### src/rtl/controller_bus_engine_mux.sv
// Round-robin PHY-ownership arbiter: one bus engine at a time drives SCL/SDA/OD-PP.
// Optional owned-cycle watchdog enabled by defining CTRL_MUX_WATCHDOG_EN.
//
// state     | meaning
// ----------+------------------------------------------------------------
// IDLE      | bus parked, no owner, waiting for an enabled request
// WAIT_FREE | bus parked, waiting for the bus-free interval to elapse
// OWNED     | owner's SCL/SDA/OD-PP passed straight through to the PHY
// RELEASE   | one parked cycle, pointer advanced, free counter cleared
module controller_bus_engine_mux #(
    parameter int NumEngines = 2,
    parameter int TimerWidth = 20,
    localparam int IdxWidth = $clog2(NumEngines)
) (
    input  logic                  clk_i,
    input  logic                  rst_i,
    input  logic                  mux_en_i,
    input  logic                  bus_scl_i,
    input  logic                  bus_sda_i,
    input  logic [TimerWidth-1:0] t_bus_free_i,
    input  logic [NumEngines-1:0] eng_req_i,
    output logic [NumEngines-1:0] eng_gnt_o,
    input  logic [NumEngines-1:0] eng_scl_i,
    input  logic [NumEngines-1:0] eng_sda_i,
    input  logic [NumEngines-1:0] eng_sel_od_pp_i,
    output logic                  phy_scl_o,
    output logic                  phy_sda_o,
    output logic                  phy_sel_od_pp_o,
    output logic [IdxWidth-1:0]   owner_o,
    output logic                  bus_busy_o,
    input  logic [TimerWidth-1:0] watchdog_limit_i,
    output logic                  timeout_o
);

    typedef enum logic [1:0] {
        IDLE      = 2'd0,
        WAIT_FREE = 2'd1,
        OWNED     = 2'd2,
        RELEASE   = 2'd3
    } state_t;

    state_t                state_q, state_d;
    logic [TimerWidth-1:0] free_cnt_q;
    logic [IdxWidth-1:0]   owner_q;
    logic [IdxWidth-1:0]   ptr_q;
    logic [IdxWidth-1:0]   ptr_next;
    logic [IdxWidth-1:0]   sel_idx;
    logic                  sel_found;
    logic                  bus_free;
    logic [NumEngines-1:0] req_eff;
    logic                  wd_fire;

`ifdef CTRL_MUX_WATCHDOG_EN
    logic [TimerWidth-1:0] own_cnt_q;
    logic                  timeout_q;
    logic [NumEngines-1:0] blocked_q;
    logic [NumEngines-1:0] blocked_d;

    assign wd_fire = (state_q == OWNED) && (watchdog_limit_i != '0)
                     && ((own_cnt_q + 1'b1) == watchdog_limit_i);
    // A timed-out engine stays locked out until it drops its request once.
    assign req_eff   = eng_req_i & ~blocked_q;
    assign timeout_o = timeout_q;

    always_comb begin
        blocked_d = blocked_q & eng_req_i;
        if (wd_fire) begin
            blocked_d[owner_q] = 1'b1;
        end
    end

    always_ff @(posedge clk_i or posedge rst_i) begin
        if (rst_i) begin
            own_cnt_q <= '0;
            timeout_q <= 1'b0;
            blocked_q <= '0;
        end else begin
            own_cnt_q <= (state_q == OWNED) ? own_cnt_q + 1'b1 : '0;
            timeout_q <= wd_fire;
            blocked_q <= blocked_d;
        end
    end
`else
    logic unused_watchdog;

    assign unused_watchdog = ^watchdog_limit_i;
    assign wd_fire         = 1'b0;
    assign req_eff         = eng_req_i;
    assign timeout_o       = 1'b0;
`endif

    assign bus_free = (free_cnt_q >= t_bus_free_i);
    assign ptr_next = (owner_q == IdxWidth'(NumEngines - 1)) ? '0 : owner_q + 1'b1;

    // First eligible requester at or after the pointer, wrapping around.
    always_comb begin
        int cand;
        sel_idx   = '0;
        sel_found = 1'b0;
        for (int i = 0; i < NumEngines; i++) begin
            cand = int'(ptr_q) + i;
            if (cand >= NumEngines) begin
                cand = cand - NumEngines;
            end
            if (!sel_found && req_eff[cand]) begin
                sel_found = 1'b1;
                sel_idx   = IdxWidth'(cand);
            end
        end
    end

    always_comb begin
        state_d = state_q;
        case (state_q)
            IDLE: begin
                if (mux_en_i && (|req_eff)) begin
                    state_d = WAIT_FREE;
                end
            end
            WAIT_FREE: begin
                if (!mux_en_i || !(|req_eff)) begin
                    state_d = IDLE;
                end else if (bus_free && sel_found) begin
                    state_d = OWNED;
                end
            end
            OWNED: begin
                if (!eng_req_i[owner_q] || wd_fire) begin
                    state_d = RELEASE;
                end
            end
            RELEASE: state_d = IDLE;
            default: state_d = IDLE;
        endcase
    end

    always_ff @(posedge clk_i or posedge rst_i) begin
        if (rst_i) begin
            state_q    <= IDLE;
            free_cnt_q <= '0;
            owner_q    <= '0;
            ptr_q      <= '0;
        end else begin
            state_q <= state_d;
            if ((state_q == RELEASE) || !(bus_scl_i && bus_sda_i)) begin
                free_cnt_q <= '0;
            end else if (!(&free_cnt_q)) begin
                free_cnt_q <= free_cnt_q + 1'b1;
            end
            if ((state_q == WAIT_FREE) && (state_d == OWNED)) begin
                owner_q <= sel_idx;
            end
            if (state_q == RELEASE) begin
                ptr_q <= ptr_next;
            end
        end
    end

    // Pass-through is combinational from the registered owner/state, so
    // drive changes reach the PHY with zero latency while owned.
    always_comb begin
        eng_gnt_o       = '0;
        phy_scl_o       = 1'b1;
        phy_sda_o       = 1'b1;
        phy_sel_od_pp_o = 1'b0;
        if (state_q == OWNED) begin
            eng_gnt_o[owner_q] = 1'b1;
            phy_scl_o          = eng_scl_i[owner_q];
            phy_sda_o          = eng_sda_i[owner_q];
            phy_sel_od_pp_o    = eng_sel_od_pp_i[owner_q];
        end
    end

    assign owner_o    = owner_q;
    assign bus_busy_o = (state_q != IDLE);

endmodule

### config.mk
export PLATFORM = asap7
export DESIGN_NAME = controller_bus_engine_mux
export DESIGN_NICKNAME = d
export VERILOG_FILES = /design/src/rtl/controller_bus_engine_mux.sv
export SDC_FILE = /design/constraint.sdc
export NUM_CORES = 1
export LEC_CHECK = 0
export ABC_AREA = 0
export BUFFER_PORTS_ARGS = -buffer_cell BUFx4_ASAP7_75t_R
export CAP_MARGIN = 20
export CORE_MARGIN = 2
export CORE_UTILIZATION = 40
export CORNER = BC
export DETAILED_ROUTE_END_ITERATION = 8
export PLACE_DENSITY = 0.67
export SKIP_CTS_REPAIR_TIMING = 1
export SYNTH_ARGS = -nofsm -noshare
export SYNTH_HDL_FRONTEND = slang
export SYNTH_SLANG_ARGS = --single-unit
### constraint.sdc
# times in ps, capacitances in fF
create_clock -name clk_i -period 315 [get_ports clk_i]
set_clock_uncertainty 5 [all_clocks]
set_input_delay 63 -clock clk_i [delete_from_list [all_inputs] [get_ports clk_i]]
set_output_delay 63 -clock clk_i [all_outputs]
set_load 1 [all_outputs]
==> summary.txt, run 1 <==
CP Cell Sequence - OR5x1 -> OR5x1 -> NOR2x2 -> BUFx6f -> OR3x1 -> XOR2x2 -> AND2x2
sequential element share of the synthesized area - 34.8%
slowest stage cell, crit path - DFFASRHQNx1
DRC - 0
Max stage delay on crit path - 56 ps
Crit path buffers/inverters - 1
cell mode on critical path - OR5x1
WHS - 45.7 ps
Final Critical Period - 275 ps
Max-cap violations - 0
Num CTS Buffers - 3
VDD IR-drop max - 1.55 mV
synth unique cells - 36
synthesized flop and latch total - 24
WL final - 492 um
# IOs - 61
vias in the first global route - 1746
Worst Setup Slack, final - 39.5 ps
Post-Syn Area - 26.1 um2
RSZ-0062 raised after global routing - false
Placed Area - 32.7 um2
Core Area - 62.6 um2
setup TNS - 0 ps
area leader, netlist - DFFASRHQNx1
GP Congestion - 0.520
Cells after Synth - 186
largest net degree at the start of global routing - 25
mean routed wirelength per cell - 1.60 um
vias per std cell - 6.27
final hold violation count - 0
WP data required - 335 ps
fin util - 52.7%
Worst-Margin Slew - 147 ps
remaining antenna violation count - 0
CTS Root Cell - BUFx2
Mapped Avg Cell Area - 0.141 um2
crit path capture type - register
Final period util - 87.5%
Die X - 12.1 um
CTS clk-pin slew, worst paths - 30 ps
endpoints failing setup - 0
Largest delay share family, worst path - simple AND/OR/NAND/NOR gates
Slew Viols, Final - 0
share of cells above drive strength 1 - 45.4%
synth warn - 1
FILL cells - 361
Final Power - 0.157 mW
P&R area growth vs syn - 26.0%
run status - finished, final reports clean
Storage cell area - 9.10 um2
CTS tree - done
synth top area cells - DFFASRHQNx1 (35%), XNOR2x2 (6.7%), AND2x2 (5.0%), OR3x1 (5.0%), OA211x2 (4.5%)
Leak - 18.8 nW
fin area - 33.0 um2
first-pass GRT wire length - 796 um
Clock Sinks - 24
Initial Utilization - 41.8%
Die ar. - 146 um2
Power Density - 4760 nW/um2
Antenna diodes - 0
Crit Path Class - register to register
Critical Path Start Type - register
gr usage total - 4.02%
vias post-DR - 1924
post-synth top area share - 34.8%
Clock Latency Late Sink - 37 ps
max_slew headroom - 54.0%
FMAX - 3.63 GHz
worst hold path class - register to register
HPWL Detailed - 405 um
Die Ht - 12.1 um
area of the multi-input gates - 15.7 um2
Site Rows - 29
Placed Instances - 303
Clock Tree Buf Depth - 2
total grt overflow - 0
DR pass1 iterations - 3
critical path fanouts, max - 8
dpl ws - 45.8 ps
filler-free cell count of the finished design - 307
Nets - 303
Crit path arrival time - 295 ps
port bufs - 39
H-tree depth - 1
initial DRC count - 43
## synth_stat cells, drive strengths merged
cell type  count
AND2          16
AND3           8
AND4           1
AO21           6
AO22           2
AO221          1
AOI22          1
AOI221         2
BUF            9
DFFASRHQN     24
INV           11
MAJ            3
NAND2         10
NAND3          1
NOR2           4
NOR3           1
OA21           5
OA211         10
OA22           5
OAI21         10
OAI22          3
OR2            6
OR3           17
OR4            6
OR5            6
TIEHI          1
TIELO          1
XNOR2         11
XOR2           5
## registers in the layout (all words and copies together), names as in the netlist
name and count:
free_cnt_q 20, ptr_q 1, state_q 2, owner_o 1
## layout make-up
| type | instances | area share, % |
|---|---|---|
| multi-input combinational | 140 | 47.7 |
| clock inverter | 1 | 0.221 |
| sequential | 24 | 27.6 |
| tie | 25 | 3.32 |
| tap | 58 | 5.13 |
| inverter | 11 | 1.46 |
| clock buffer | 3 | 0.664 |
| timing repair buffer | 45 | 13.8 |
## where the power goes
group / internal, mW / total [mW] / switching, mW
registers: 0.0644 / 0.0656 / 0.00119
logic: 0.0226 / 0.0403 / 0.0177
clock network: 0.0149 / 0.0508 / 0.0359
total: 0.102 / 0.157 / 0.0547
## metal layers
| layer | global-route usage [%] | part of all wire [%] | routed length, um | vias up |
|---|---|---|---|---|
| M5 | 1.32 | 3.5 | 17 | 0 |
| M4 | 1.21 | 8.1 | 40 | 18 |
| M1 | - | - | - | 770 |
| M2 | 9.69 | 43 | 211 | 1046 |
| M7 | 0 | 0 | 0 | - |
| M6 | 0 | 0 | 0 | 0 |
| M3 | 7.38 | 45 | 223 | 90 |
## worst min-delay path: stages (launching register included)
cell and delay, ps:
DFFASRHQNx1 46, OAI21x1 6, AND2x2 14
## cells by family after synthesis
family                   synth area share (%)
flip-flops                               34.8
XOR/XNOR                                 9.82
buffers and inverters                    4.68
AO/OA/AOI/OAI                            21.0
adder cells (fa/ha/maj)                  1.51
other                                   0.335
AND/OR/NAND/NOR                          27.8
## placed cells by master (no fill, tap or decap), types with 8 or more instances in the layout
master,netlist,layout
BUFx4,0,39
XNOR2x2,11,11
AND2x2,15,15
INVx1,11,11
OAI21x1,10,10
OR3x1,15,15
DFFASRHQNx1,24,24
NAND2x1,10,10
TIEHIx1,1,24
AND3x1,8,8
OA211x2,10,10
## final timing paths
| path | depth (start not counted) | endpoint | startpoint | slack [ps] |
|---|---|---|---|---|
| min in group asynchronous | 2 | ptr_q | rst_i | 57 |
| worst min-delay path | 2 | ptr_q | ptr_q | 46 |
| worst max register to register | 7 | free_cnt_q[6] | free_cnt_q[4] | 40 |
| worst max-delay path | 7 | free_cnt_q[6] | free_cnt_q[4] | 40 |
| worst min register to register | 2 | ptr_q | ptr_q | 46 |
| max in group asynchronous | 2 | free_cnt_q[19] | rst_i | 222 |
Power figures use the tool's default switching activity.
==> inputs of run 2 (changes only) <==
- PLACE_DENSITY: 0.67 -> 0.62
==> run 2 against run 1 <==
Against the previous run: clock power is 24% higher; clock-buffer cell count is 1 higher; register-to-register slack worse by 4 ps; critical path depth stayed put; non-clock buffer count is 1 higher; routed wire length is 9.6% higher; cell area is 0.40% higher.
==> summary.txt, run 2 (synthesis results as in run 1) <==
run status - finished, final reports clean
endpoints failing setup - 0
cell mode on critical path - OR5x1
Nets - 304
WP data required - 337 ps
WL final - 539 um
Worst-Margin Slew - 155 ps
Power Density - 5120 nW/um2
Top reg by flops - free_cnt_q
# IOs - 61
DRC - 0
P_int - 0.114 mW
HPWL Detailed - 430 um
Crit Path Class - register to register
M4 wire length - 42 um
M3 wire len - 254 um
initial DRC count - 47
remaining antenna violation count - 0
clock share of power - 37.3%
slowest stage cell, crit path - DFFASRHQNx1
vias per std cell - 6.29
Crit path buffers/inverters - 1
worst hold path class - register to register
Final Critical Period - 280 ps
Site Rows - 29
CP Cell Sequence - OR5x1 -> OR5x1 -> NOR2x2 -> BUFx3 -> OR3x1 -> XOR2x2 -> AND2x2
switch share - 32.5%
port bufs - 39
Die X - 12.1 um
Initial Utilization - 41.8%
mean routed wirelength per cell - 1.75 um
Antenna diodes - 0
switching power total - 0.0550 mW
Core Area - 62.6 um2
H-tree depth - 1
Crit path arrival time - 302 ps
Largest regs - free_cnt_q x20, state_q x2
Die Ht - 12.1 um
Hold Path Stages - 2
CTS Root Cell - BUFx2
WHS Endpoint - ptr_q
Worst R2R Start - free_cnt_q[2]
VDD IR-drop max - 2.20 mV
Max-cap violations - 0
max_slew headroom - 51.7%
Leak - 19.0 nW
share of cells above drive strength 1 - 45.6%
Comb pwr share - 24.0%
DR pass1 iterations - 2
max reg flops - 20
Final period util - 88.8%
Clock Latency Late Sink - 37 ps
Worst Setup Slack, final - 35.3 ps
CTS tree - done
FILL cells - 387
Slew Viols, Final - 0
setup TNS - 0 ps
reg2reg path depth - 7
total grt overflow - 0
first-pass GRT wire length - 885 um
flop2flop setup slack - 35 ps
FMAX - 3.57 GHz
largest net degree at the start of global routing - 25
Flop pwr share - 38.7%
WL M2 - 223 um
Critical Path Start Type - register
most common cell after layout, fill and taps aside - BUFx4
final hold violation count - 0
vias in the first global route - 1859
CTS clk-pin slew, worst paths - 31 ps
Clock Sinks - 24
commonest non-fill, non-tap cells in the layout - BUFx4 (39), DFFASRHQNx1 (24), TIEHIx1 (24), OR3x1 (15), AND2x2 (15)
GP Congestion - 0.542
worst r2r dst - free_cnt_q[6]
dpl ws - 40.8 ps
crit path capture type - register
Hold Path Origin - ptr_q
critical path fanouts, max - 8
gr usage total - 4.48%
P&R area growth vs syn - 26.5%
Clock Tree Buf Depth - 2
vias post-DR - 1937
Largest delay share family, worst path - simple AND/OR/NAND/NOR gates
Num CTS Buffers - 3
Max stage delay on crit path - 56 ps
Die ar. - 146 um2
RSZ-0062 raised after global routing - false
==> run 2: routing by layer <==
layer  vias up  GRT usage (%)  share of wire [%]
M1         772              -                  -
M2        1073           10.1                 41
M3          70           8.71                 47
M4          22           1.61                7.8
M5           0           1.38                3.5
M6           0              0                  0
M7           -              0                  0
==> run 2: worst max path at each step <==
stage / from / end / cells past startpoint
floorplan: free_cnt_q[3] / free_cnt_q[16] / 7
global placement: free_cnt_q[2] / free_cnt_q[6] / 7
detailed placement: free_cnt_q[4] / free_cnt_q[6] / 7
CTS: free_cnt_q[4] / free_cnt_q[6] / 7
global route: free_cnt_q[2] / free_cnt_q[6] / 7
finish: free_cnt_q[2] / free_cnt_q[6] / 7
==> run 2: worst register-to-register path, delay by kind of cell (launching register included) <==
kind,cells,stage delay (ps)
XOR/XNOR,1,26
buffers and inverters,1,24
flip-flops,1,56
AND/OR/NAND/NOR,5,159
==> run 2: through the flow <==
step	area, um2	util (%)	power, mW	hold WS [ps]	std cells
after floorplan	27.1	-	0.0888	43.1	209
after global placement	32.7	52.2	0.108	44.3	304
after detailed placement	32.7	52.2	0.108	44.6	304
after CTS	33.1	52.9	0.171	45.6	308
after global routing	33.1	52.9	0.177	48.1	308
final	33.1	52.9	0.169	46.2	308
==> run 2: power groups by stage <==
stage          registers (mW)  logic, mW  clock network [mW]
6_report               0.0656     0.0406              0.0632
5_1_grt                0.0657     0.0426              0.0686
4_1_cts                0.0656     0.0406              0.0646
3_5_place_dp           0.0678     0.0405                   0
3_3_place_gp           0.0678     0.0406                   0
2_1_floorplan          0.0681     0.0208                   0
==> run 2: layout make-up <==
class	count	area (um2)	area share, %
multi-input combinational	140	15.7	47.6
sequential	24	9.10	27.5
timing repair buffer	46	4.59	13.9
tap	58	1.69	5.11
tie	25	1.09	3.31
inverter	11	0.481	1.45
clock buffer	4	0.394	1.19
